**src/rtl/spi_pkg.sv**
```systemverilog
// spi_pkg: SPI state encoding and default frame parameters shared by master and slave benches
package spi_pkg;
  localparam int SPI_DATA_W = 8;
  localparam int SPI_CLK_DIV = 2;
  typedef enum logic [2:0] {IDLE, SETUP, SHIFT_HI, SHIFT_LO, HOLD, DONE} spi_state_t;
endpackage

```
**src/rtl/spi_phase_cnt.sv**
```systemverilog
// spi_phase_cnt: loadable down-counter; tc is high while the count sits at zero
module spi_phase_cnt #(
  parameter int W = 2
) (
  input  logic         clk,
  input  logic         reset,
  input  logic         load,
  input  logic [W-1:0] load_val,
  output logic         tc
);
  logic [W-1:0] cnt;
  always_ff @(posedge clk or posedge reset)
    if (reset) cnt <= '0;
    else if (load) cnt <= load_val;
    else if (cnt != '0) cnt <= cnt - 1'b1;
  assign tc = cnt == '0;
endmodule

```
**src/rtl/spi_master.sv**
```systemverilog
// spi_master: single-word SPI master, SCLK idle low, MSB first, MISO sampled on SCLK fall.
// SPI_MASTER_LOOPBACK_EN adds a loopback input that samples the MOSI register instead of MISO.
module spi_master
  import spi_pkg::*;
#(
  parameter int DATA_W   = SPI_DATA_W,
  parameter int CLK_DIV  = SPI_CLK_DIV,
  parameter int CS_SETUP = 2,
  parameter int CS_HOLD  = 2
) (
  input  logic              clk,
  input  logic              reset,
  input  logic              start,
  input  logic [DATA_W-1:0] tx_data,
`ifdef SPI_MASTER_LOOPBACK_EN
  input  logic              loopback,
`endif
  output logic              busy,
  output logic              done,
  output logic [DATA_W-1:0] rx_data,
  output logic              SCLK,
  output logic              CS,
  output logic              MOSI,
  input  logic              MISO
);
  // HOLD also covers the final SCLK low half-period so the frame is 2*CLK_DIV per bit
  localparam int HOLD_LEN = CLK_DIV + CS_HOLD;
  localparam int MAX_LEN = (CS_SETUP > HOLD_LEN) ? CS_SETUP : HOLD_LEN;
  localparam int CW = $clog2(MAX_LEN + 1);
  localparam int BW = $clog2(DATA_W);
  spi_state_t state, next_state;
  logic load, tc, last_bit, sample;
  logic [CW-1:0] load_val;
  logic [BW-1:0] bits_sent;
  logic [DATA_W-1:0] tx_sr, rx_sr;
  spi_phase_cnt #(.W(CW)) u_cnt (
    .clk(clk), .reset(reset), .load(load), .load_val(load_val), .tc(tc)
  );
  assign last_bit = bits_sent == BW'(DATA_W - 1);
`ifdef SPI_MASTER_LOOPBACK_EN
  assign sample = loopback ? MOSI : MISO;
`else
  assign sample = MISO;
`endif
  always_ff @(posedge clk or posedge reset)
    if (reset) state <= IDLE;
    else state <= next_state;
  always_comb begin
    next_state = state;
    load = 1'b0;
    load_val = '0;
    case (state)
      IDLE: if (start) begin
        next_state = SETUP;
        load = 1'b1;
        load_val = CW'(CS_SETUP - 1);
      end
      SETUP: if (tc) begin
        next_state = SHIFT_HI;
        load = 1'b1;
        load_val = CW'(CLK_DIV - 1);
      end
      SHIFT_HI: if (tc) begin
        next_state = last_bit ? HOLD : SHIFT_LO;
        load = 1'b1;
        load_val = last_bit ? CW'(HOLD_LEN - 1) : CW'(CLK_DIV - 1);
      end
      SHIFT_LO: if (tc) begin
        next_state = SHIFT_HI;
        load = 1'b1;
        load_val = CW'(CLK_DIV - 1);
      end
      HOLD: if (tc) next_state = DONE;
      DONE: next_state = IDLE;
      default: next_state = IDLE;
    endcase
  end
  always_ff @(posedge clk or posedge reset)
    if (reset) begin
      CS <= 1'b1;
      SCLK <= 1'b0;
      MOSI <= 1'b0;
      busy <= 1'b0;
      done <= 1'b0;
      rx_data <= '0;
      tx_sr <= '0;
      rx_sr <= '0;
      bits_sent <= '0;
    end else begin
      case (state)
        IDLE: if (start) begin
          tx_sr <= tx_data;
          CS <= 1'b0;
          MOSI <= tx_data[DATA_W-1];
          busy <= 1'b1;
          bits_sent <= '0;
        end
        SETUP: if (tc) SCLK <= 1'b1;
        SHIFT_HI: if (tc) begin
          SCLK <= 1'b0;
          rx_sr <= {rx_sr[DATA_W-2:0], sample};
          if (!last_bit) begin
            MOSI <= tx_sr[DATA_W-2];
            tx_sr <= tx_sr << 1;
            bits_sent <= bits_sent + 1'b1;
          end
        end
        SHIFT_LO: if (tc) SCLK <= 1'b1;
        HOLD: if (tc) begin
          CS <= 1'b1;
          rx_data <= rx_sr;
          done <= 1'b1;
        end
        DONE: begin
          busy <= 1'b0;
          done <= 1'b0;
        end
        default: ;
      endcase
    end
endmodule
```
**config.mk**
```make
export PLATFORM = asap7
export DESIGN_NAME = spi_master
export DESIGN_NICKNAME = d
export VERILOG_FILES = /design/src/rtl/spi_pkg.sv /design/src/rtl/spi_phase_cnt.sv /design/src/rtl/spi_master.sv
export SDC_FILE = /design/constraint.sdc
export NUM_CORES = 1
export LEC_CHECK = 0
export BUFFER_PORTS_ARGS = -buffer_cell BUFx4_ASAP7_75t_R
export CELL_PAD_IN_SITES_DETAIL_PLACEMENT = 0
export CELL_PAD_IN_SITES_GLOBAL_PLACEMENT = 1
export CORE_MARGIN = 2
export CORE_UTILIZATION = 45
export CORNER = WC
export DETAILED_ROUTE_END_ITERATION = 8
export PLACE_DENSITY = 0.83
export SLEW_MARGIN = 25
export SYNTH_ARGS = -nofsm -noshare
export SYNTH_HDL_FRONTEND = slang
export SYNTH_SLANG_ARGS = --single-unit
```
**constraint.sdc**
```tcl
# times in ps, capacitances in fF
create_clock -name clk -period 812 [get_ports clk]
set_clock_uncertainty 10 [all_clocks]
set_input_delay 40.6 -clock clk [delete_from_list [all_inputs] [get_ports clk]]
set_output_delay 40.6 -clock clk [all_outputs]
set_load 5 [all_outputs]
```
==> results of run 1 <==
[Yosys cell counts, types with 2 or more instances]
cell	count	area [um^2]
AND2x2	10	0.8748
AOI21x1	14	1.633
OR3x1	12	1.050
BUFx2	7	0.5103
AO21x1	6	0.5249
OR2x2	2	0.1750
AND3x1	4	0.3499
AO22x1	3	0.3937
NAND2x1	12	1.050
BUFx3	3	0.2624
OAI22x1	2	0.2916
OAI21x1	11	1.283
OA211x2	2	0.2333
AND4x1	10	1.021
INVx1	23	1.006
DFFASRHQNx1	37	14.03
OA21x2	14	1.429
[critical path: cells and delay by family, from the launching register on]
| kind | cells | cell delay, ps |
|---|---|---|
| AOI/OAI and AO/OA | 2 | 155 |
| DFF | 1 | 152 |
| and+or+nand+nor | 2 | 166 |
[cell usage in the layout (no fill, tap or decap), types with 2 or more instances in the layout]
cell type    Yosys  routed
OA211x2          2       2
TIEHIx1          1      37
OAI22x1          2       2
OR3x1           12      12
BUFx4            0      24
AND2x2          10      10
NAND2x1         12      12
BUFx2            7      10
OR2x2            2       2
AND3x1           4       4
OAI21x1         11      11
OA21x2          14      14
INVx1           23      22
AOI21x1         14      14
AND4x1          10      10
AO22x1           3       3
DFFASRHQNx1     37      37
AO21x1           6       6
[final timing paths]
path / end / slack (ps) / start
max: bits_sent[2]$_DFFE_PP0P_ / 301 / state[2]$_DFFE_PP0P_
min: tx_sr[0]$_DFFE_PP0P_ / 13 / tx_data[0]
max reg2reg: bits_sent[2]$_DFFE_PP0P_ / 301 / state[2]$_DFFE_PP0P_
min reg2reg: CS$_DFFE_PP1P_ / 71 / CS$_DFFE_PP1P_
max in group asynchronous: CS$_DFFE_PP1P_ / 602 / reset
min in group asynchronous: rx_data[6]$_DFFE_PP0P_ / 23 / reset
[power by group through the flow]
| stage | clock (mW) | combinational [mW] | sequential [mW] |
|---|---|---|---|
| after CTS | 0.0237 | 0.0864 | 0.0691 |
| after global placement | 0 | 0.0857 | 0.0702 |
| after floorplan | 0 | 0.0816 | 0.0673 |
| after detailed placement | 0 | 0.0859 | 0.0702 |
| final | 0.0231 | 0.0858 | 0.0690 |
| after global routing | 0.0251 | 0.0910 | 0.0702 |
[layer usage]
metal | vias to the layer above | GRT usage [%]
M7 | - | 0
M6 | 0 | 0
M1 | 704 | -
M4 | 19 | 1.646
M3 | 87 | 7.840
M2 | 972 | 10.28
M5 | 0 | 1.395
[stage by stage]
stage          power (mW)  instance area (um^2)
6_report           0.1780                 33.17
5_1_grt            0.1863                 33.17
3_3_place_gp       0.1559                 32.25
2_1_floorplan      0.1489                 28.93
4_1_cts            0.1792                 33.17
3_5_place_dp       0.1561                 32.25
[area by class of cell]
class | instances | area, um^2 | share of cell area [%]
multi-input cells | 110 | 11.36 | 34.24
tie cells | 37 | 1.618 | 4.879
clock inverters | 2 | 0.1604 | 0.4835
flip-flops and latches | 37 | 14.03 | 42.29
well taps | 56 | 1.633 | 4.923
repair buffers | 29 | 2.814 | 8.484
clock buffers | 6 | 0.5395 | 1.626
inverters | 23 | 1.021 | 3.077
[kinds of logic after synthesis]
logic type      after synthesis  synth area share [%]
simple gates                 55                 18.76
compound gates               55                 22.76
buf+inv                      34                 7.036
other cells                   1                0.1599
flops                        37                 51.28
[state kept, by name, indices dropped and copies added (netlist names)]
register / cells
CS: 1
MOSI: 1
SCLK: 1
bits_sent: 3
busy: 1
done: 1
rx_data: 8
rx_sr: 8
state: 3
tx_sr: 7
u_cnt.cnt: 3
==> flow_summary.json, run 1 <==
{
  "status": "complete, no violations",
  "yosysWarnings": 1,
  "period_minus_slack_ps": 511.4,
  "fmax_mhz": 1955,
  "stdcell_count": 300,
  "crit_fanout": 17,
  "ant_nets": 0,
  "fin_setup_tns_ps": 0,
  "die_h_um": 11.80,
  "diodes": 0,
  "die_x_um": 11.80,
  "drv_cap": 0,
  "clock_latency_ps": 79,
  "clkTransAtPathRegs_ps": 53,
  "power_frac_seq_pct": 38.8,
  "p_int_uw": 104.2,
  "cp_cell_sequence": "NAND2x1, OA33x2, NAND2x2, AO32x1",
  "dr_wl_m4_um": 38,
  "synth_area_per_cell_um2": 0.1503,
  "holdCritPathClass": "in -> reg",
  "top_layer_used": "M5",
  "finalWeightedCongestion": 0.5472,
  "wl_m3_um": 215,
  "cellPowerDensity_nw_per_um2": 5366,
  "cts_max_path_buffers": 2,
  "seq_area_frac_synth_pct": 51.28,
  "root_buffer": "BUFx2",
  "track_usage_pct": 4.310,
  "finalSetupViolCount": 0,
  "max_slew.worst_pin.slew_ps": 216.8,
  "ir_drop_v": 0.001409,
  "firstDrtPassIters": 2,
  "cp_slowest_stage_delay_ps": 152,
  "cp.arrival_ps": 553,
  "grt_pass1_wl_um": 780,
  "htree_levels": 2,
  "setup_slack_ps": 300.6,
  "hold_path_depth": 3,
  "placementRows": 28,
  "holdWs_ps": 13.49,
  "core_area_um2": 58.38,
  "placed_cells": 289,
  "initial_core_util_pct": 46.85,
  "wire_per_inst_um": 1.553,
  "area_delta_synth_final_pct": 21.27,
  "cp-start-kind": "flop",
  "max-slew-margin-rel_pct": 32.26,
  "drc": 0,
  "syn-instance-count": 182,
  "vias": 1782,
  "cts_buffers": 5,
  "finalMaxSlewViolations": 0,
  "cts.repair.resized": 0,
  "grt_pass1_vias": 1575,
  "drive_gt1_share_pct": 28.69,
  "combinationalPowerShare_pct": 48.2,
  "io_pins": 25,
  "netlist_area_um2": 27.35,
  "nNetsFinal": 255,
  "ctsHoldBuffers": 3,
  "wl_m2_um": 198,
  "worstSetupPathType": "reg -> reg",
  "numClockSinks": 37,
  "drt_wl_total_um": 466,
  "dp_hpwl_um": 348.8,
  "dieArea_um2": 139.1,
  "cts_setup_buffers": 0,
  "ys_types": 27,
  "netSwitchingPower_uw": 73.50,
  "slowest_stage": "DFFASRHQNx1",
  "ys_async_sr_fraction_pct": 100.0,
  "synth_flop_cell": "DFFASRHQNx1",
  "hold_viol_final": 0,
  "place_ws_ps": 307.5,
  "end_kind": "flop",
  "grt_max_degree": 29,
  "period_share_pct": 62.98,
  "final_util_pct": 56.82,
  "drtIter0Drc": 65,
  "via_per_inst": 5.940,
  "grt-ovfl-total": 0,
  "port_buffers": 24,
  "pwr-share-clk_pct": 13.0,
  "rsz0062_at_grt": "no",
  "cts_tree": "built",
  "p_sw_share_pct": 41.30,
  "required_ps": 854,
  "fillCellCount": 312,
  "synth-seq-cells": 37,
  "total_leakage_power_nw": 325.9,
  "rr_worst_depth": 4
}
(Power assumes the default switching activity.)
==> inputs of run 2 (changes only) <==
--- a/config.mk
+++ b/config.mk
@@ -9,7 +9,7 @@
 export CELL_PAD_IN_SITES_DETAIL_PLACEMENT = 0
 export CELL_PAD_IN_SITES_GLOBAL_PLACEMENT = 1
 export CORE_MARGIN = 2
-export CORE_UTILIZATION = 45
+export CORE_UTILIZATION = 43
 export CORNER = WC
 export DETAILED_ROUTE_END_ITERATION = 8
 export PLACE_DENSITY = 0.83
==> constraint.sdc (replaced) <==
# times in ps, capacitances in fF
create_clock -name clk -period 460 [get_ports clk]
set_clock_uncertainty 10 [all_clocks]
set_input_delay 23 -clock clk [delete_from_list [all_inputs] [get_ports clk]]
set_output_delay 23 -clock clk [all_outputs]
set_load 5 [all_outputs]
==> run 2 against run 1 <==
  * Clock power grew 80%
  * Setup slack worse by 270 ps
  * Register-to-register slack got worse by 270 ps
  * Cell area is 3.6% higher
  * Worst hold slack worse by 8.4 ps
  * First-iteration DRC count decreased by 40%
  * Clock-buffer cell count unchanged
  * Global-route usage about the same
  * Fmax rose by 18%
  * Total power rose by 81%
  * Routed wire length grew 5.4%
  * Largest power group unchanged
  * Highest routed layer unchanged
==> flow_summary.json, run 2 (same netlist as run 1, synthesis figures left out) <==
{
  "status": "complete, no violations",
  "clock_latency_ps": 78,
  "cellPowerDensity_nw_per_um2": 9399,
  "required_ps": 503,
  "grt_pass1_vias": 1751,
  "dieArea_um2": 143.4,
  "numClockSinks": 37,
  "cp.arrival_ps": 477,
  "drc": 0,
  "cp-start-kind": "flop",
  "drv_cap": 0,
  "setup_slack_ps": 25.85,
  "period_share_pct": 94.38,
  "dp_hpwl_um": 364.1,
  "total_leakage_power_nw": 347.9,
  "cts_setup_buffers": 0,
  "core_area_um2": 59.60,
  "track_usage_pct": 4.342,
  "firstDrtPassIters": 2,
  "max-slew-margin-rel_pct": 50.64,
  "htree_levels": 2,
  "clkTransAtPathRegs_ps": 56,
  "vias": 1911,
  "grt-ovfl-total": 0,
  "drt_wl_total_um": 491,
  "cts.repair.resized": 0,
  "root_buffer": "BUFx2",
  "holdCritPathClass": "in -> reg",
  "diodes": 0,
  "nNetsFinal": 271,
  "placementRows": 28,
  "io_pins": 25,
  "worstSetupPathType": "reg -> reg",
  "cts_tree": "built",
  "fin_setup_tns_ps": 0,
  "grt_max_degree": 24,
  "stdcell_area_um2": 34.37,
  "finalWeightedCongestion": 0.5434,
  "fmax_mhz": 2303,
  "area_delta_synth_final_pct": 25.64,
  "wire_per_inst_um": 1.554,
  "rsz0062_at_grt": "no",
  "power_uw": 323.0,
  "place_ws_ps": 36.99,
  "seq_area_um2": 14.03,
  "ant_nets": 0,
  "die_h_um": 11.98,
  "port_buffers": 24,
  "finalMaxSlewViolations": 0,
  "drive_gt1_share_pct": 33.08,
  "reg_top3": "rx_data x8, rx_sr x8, tx_sr x7",
  "via_per_inst": 6.047,
  "ir_drop_v": 0.002483,
  "cts_buffers": 5,
  "multi_input_area_um2": 11.36,
  "drtIter0Drc": 39,
  "dpl_cell_area_um2": 33.08,
  "initial_core_util_pct": 45.89,
  "end_kind": "flop",
  "final_cell_mix": "DFFASRHQNx1, TIEHIx1, BUFx2, BUFx4, INVx1",
  "period_minus_slack_ps": 434.2,
  "hold_viol_final": 0,
  "max_slew.worst_pin.slew_ps": 157.9,
  "die_x_um": 11.98,
  "crit_fanout": 10,
  "cts_max_path_buffers": 2,
  "fillCellCount": 335,
  "finalSetupViolCount": 0,
  "grt_pass1_wl_um": 843
}
-- run 2: path summary, 6_finish.rpt --
path	startpoint	end	slack, ps	cells past startpoint
max	state[0]$_DFFE_PP0P_	bits_sent[2]$_DFFE_PP0P_	26	4
min	tx_data[5]	tx_sr[5]$_DFFE_PP0P_	5	4
max reg2reg	state[0]$_DFFE_PP0P_	bits_sent[2]$_DFFE_PP0P_	26	4
min reg2reg	CS$_DFFE_PP1P_	CS$_DFFE_PP1P_	70	1
max in group asynchronous	reset	done$_DFFE_PP0P_	284	5
min in group asynchronous	reset	bits_sent[2]$_DFFE_PP0P_	27	4
-- run 2: per-stage QoR --
step	util (%)	hold slack, ps	std cells
2_1_floorplan	-	24.61	218
4_1_cts	57.41	0.6333	314
3_5_place_dp	55.50	63.09	300
6_report	57.66	5.113	316
3_3_place_gp	55.50	62.69	300
5_1_grt	57.66	0.2016	316
-- run 2: layout make-up --
| class | count | share of cell area [%] |
|---|---|---|
| Inverter | 23 | 2.970 |
| Tie cell | 37 | 4.709 |
| Clock buffer | 6 | 1.570 |
| Sequential cell | 37 | 40.81 |
| Tap cell | 56 | 4.752 |
| Timing Repair Buffer | 45 | 11.67 |
| Multi-Input combinational cell | 110 | 33.05 |
| Clock inverter | 2 | 0.4667 |
-- run 2: metal layers --
metal / wire, um / vias up / part of all wire [%] / track usage (%)
M1: - / 736 / - / -
M2: 210 / 1087 / 43 / 10.15
M3: 238 / 71 / 48 / 8.201
M4: 27 / 17 / 5.5 / 1.519
M5: 15 / 0 / 3.1 / 1.308
M6: 0 / 0 / 0 / 0
M7: 0 / - / 0 / 0
-- run 2: power by group --
part           internal (mW)  leakage [nW]  switching [mW]
Clock                 0.0161          10.5          0.0255
Combinational         0.0754           252          0.0870
Sequential            0.0978          85.9          0.0208
Total                  0.189           348           0.133
-- run 2: critical path, cell delays in order (launching register included) --
cell and delay (ps):
DFFASRHQNx1 129, NAND2x1 57, OA33x2 92, NAND2x2 61, AO32x1 56
-- run 2: repair_timing --
item                                    CTS  global route
endpoints found under the setup margin    0             0
hold endpoints to repair                 24             2
hold buffers                              6             2
==> inputs of run 3 (changes only) <==
--- a/config.mk
+++ b/config.mk
@@ -6,13 +6,13 @@
 export NUM_CORES = 1
 export LEC_CHECK = 0
 export BUFFER_PORTS_ARGS = -buffer_cell BUFx4_ASAP7_75t_R
-export CELL_PAD_IN_SITES_DETAIL_PLACEMENT = 0
-export CELL_PAD_IN_SITES_GLOBAL_PLACEMENT = 1
+export CAP_MARGIN = 20
 export CORE_MARGIN = 2
-export CORE_UTILIZATION = 43
+export CORE_UTILIZATION = 45
 export CORNER = WC
+export CTS_CLUSTER_SIZE = 24
 export DETAILED_ROUTE_END_ITERATION = 8
-export PLACE_DENSITY = 0.83
+export PLACE_DENSITY = 0.73
 export SLEW_MARGIN = 25
 export SYNTH_ARGS = -nofsm -noshare
 export SYNTH_HDL_FRONTEND = slang
==> run 3 against run 2 <==
  * Clock-buffer cell count increased by 2
  * Cell count decreased by 1.9%
  * Sequential cell count did not move
  * Total power grew 1.2%
  * Setup slack gained 13 ps
==> flow_summary.json, run 3 (same netlist as run 1, synthesis figures left out) <==
{
  "required_ps": 501,
  "place_ws_ps": 45.66,
  "wire_per_inst_um": 1.535,
  "htree_levels": 2,
  "reg2reg_slack_ps": 39,
  "io_pins": 25,
  "diodes": 0,
  "hold_viol_final": 0,
  "numClockSinks": 37,
  "fmax_mhz": 2373,
  "final_cell_mix": "DFFASRHQNx1, TIEHIx1, BUFx4",
  "ant_nets": 0,
  "root_buffer": "BUFx2",
  "max_slew.worst_pin.slew_ps": 193.0,
  "worstSetupPathType": "reg -> reg",
  "via_per_inst": 6.068,
  "holdWs_ps": 6.985,
  "dr_wl_m4_um": 40,
  "status": "complete, no violations",
  "firstDrtPassIters": 2,
  "finalMaxSlewViolations": 0,
  "area_delta_synth_final_pct": 24.57,
  "die_h_um": 11.80,
  "cts_buffers": 5,
  "drv_cap": 0,
  "holdCritPathClass": "in -> reg",
  "die_x_um": 11.80,
  "clock_latency_ps": 78,
  "placementRows": 28,
  "setup_slack_ps": 38.57,
  "finalSetupViolCount": 0,
  "drive_gt1_share_pct": 31.50,
  "dieArea_um2": 139.1,
  "grt_pass1_wl_um": 803,
  "drt_wl_total_um": 476,
  "total_leakage_power_nw": 344.4,
  "rsz0062_at_grt": "no",
  "port_buffers": 24,
  "max-slew-margin-rel_pct": 39.68,
  "reg_top3": "rx_data x8, rx_sr x8, tx_sr x7",
  "period_minus_slack_ps": 421.4,
  "ir_drop_v": 0.002343,
  "cts_tree": "built",
  "stdcell_count": 310,
  "fin_setup_tns_ps": 0,
  "crit_fanout": 10,
  "cp-start-kind": "flop",
  "cts.repair.resized": 0,
  "cp.arrival_ps": 463,
  "vias": 1881,
  "initial_core_util_pct": 46.85,
  "cts_setup_buffers": 0,
  "cts_max_path_buffers": 2,
  "wl_m2_um": 179,
  "drtIter0Drc": 40,
  "grt-ovfl-total": 0,
  "grt_max_degree": 29,
  "finalWeightedCongestion": 0.5091,
  "placed_cells": 296,
  "end_kind": "flop",
  "cellPowerDensity_nw_per_um2": 9590,
  "track_usage_pct": 4.367,
  "drc": 0,
  "nNetsFinal": 265,
  "grt_pass1_vias": 1709,
  "core_area_um2": 58.38,
  "wl_m3_um": 241,
  "period_share_pct": 91.61,
  "dp_hpwl_um": 362,
  "clkTransAtPathRegs_ps": 51
}
[run 3: cell types whose count changed in the layout (fill, tap and decap cells not counted)]
cell    delta
BUFx10     +2
INVx3      -1
BUFx2      -5
INVx4      -1
BUFx8      -1
[run 3: repair_timing]
action	4_1_cts	5_1_grt
setup endpoints to repair	0	0
hold buffers	5	1
endpoints found under the hold margin	28	1
[run 3: power by group]
part           leakage (nW)  total [mW]  internal [mW]  switching (mW)
Sequential             85.9       0.121         0.0979          0.0230
Combinational           244       0.157         0.0729          0.0843
Clock                  14.1      0.0484         0.0246          0.0238
Total                   344       0.327          0.195           0.131
[run 3: worst max-delay path, stage by stage, from the launching register on]
cell	delay, ps
DFFASRHQNx1	130
AND3x2	56
OA33x2	86
NAND2x2	59
AO32x1	54
[run 3: cell type report]
cell class                      count  area [um^2]
Clock buffer                        8       0.8456
Sequential cell                    37        14.03
Inverter                           23        1.021
Fill cell                         319        24.30
Timing Repair Buffer               39        3.572
Tie cell                           37        1.618
Multi-Input combinational cell    110        11.36
Tap cell                           56        1.633
[run 3: stage by stage]
stage	total power, mW	util [%]	instance area, um^2
floorplan	0.2626	-	28.93
global placement	0.2778	56.17	32.79
detailed placement	0.2797	56.17	32.79
CTS	0.3277	58.24	34.00
global route	0.3404	58.37	34.07
finish	0.3268	58.37	34.07
[run 3: path summary, 6_finish.rpt]
path / cells after the start / end / startpoint
worst min-delay path: 4 / tx_sr[6]$_DFFE_PP0P_ / tx_data[6]
min in group asynchronous: 3 / rx_data[7]$_DFFE_PP0P_ / reset
worst min register to register: 1 / SCLK$_DFFE_PP0P_ / SCLK$_DFFE_PP0P_
worst max-delay path: 4 / bits_sent[2]$_DFFE_PP0P_ / u_cnt.cnt[0]$_DFFE_PP0P_
worst max register to register: 4 / bits_sent[2]$_DFFE_PP0P_ / u_cnt.cnt[0]$_DFFE_PP0P_
max in group asynchronous: 4 / u_cnt.cnt[1]$_DFFE_PP0P_ / reset
[run 3: metal layers]
layer | vias to the layer above | global-route usage, % | share of wire, %
M1 | 724 | - | -
M2 | 1048 | 9.454 | 38
M3 | 89 | 8.657 | 51
M4 | 20 | 1.762 | 8.4
M5 | 0 | 1.454 | 3.2
M6 | 0 | 0 | 0
M7 | - | 0 | 0
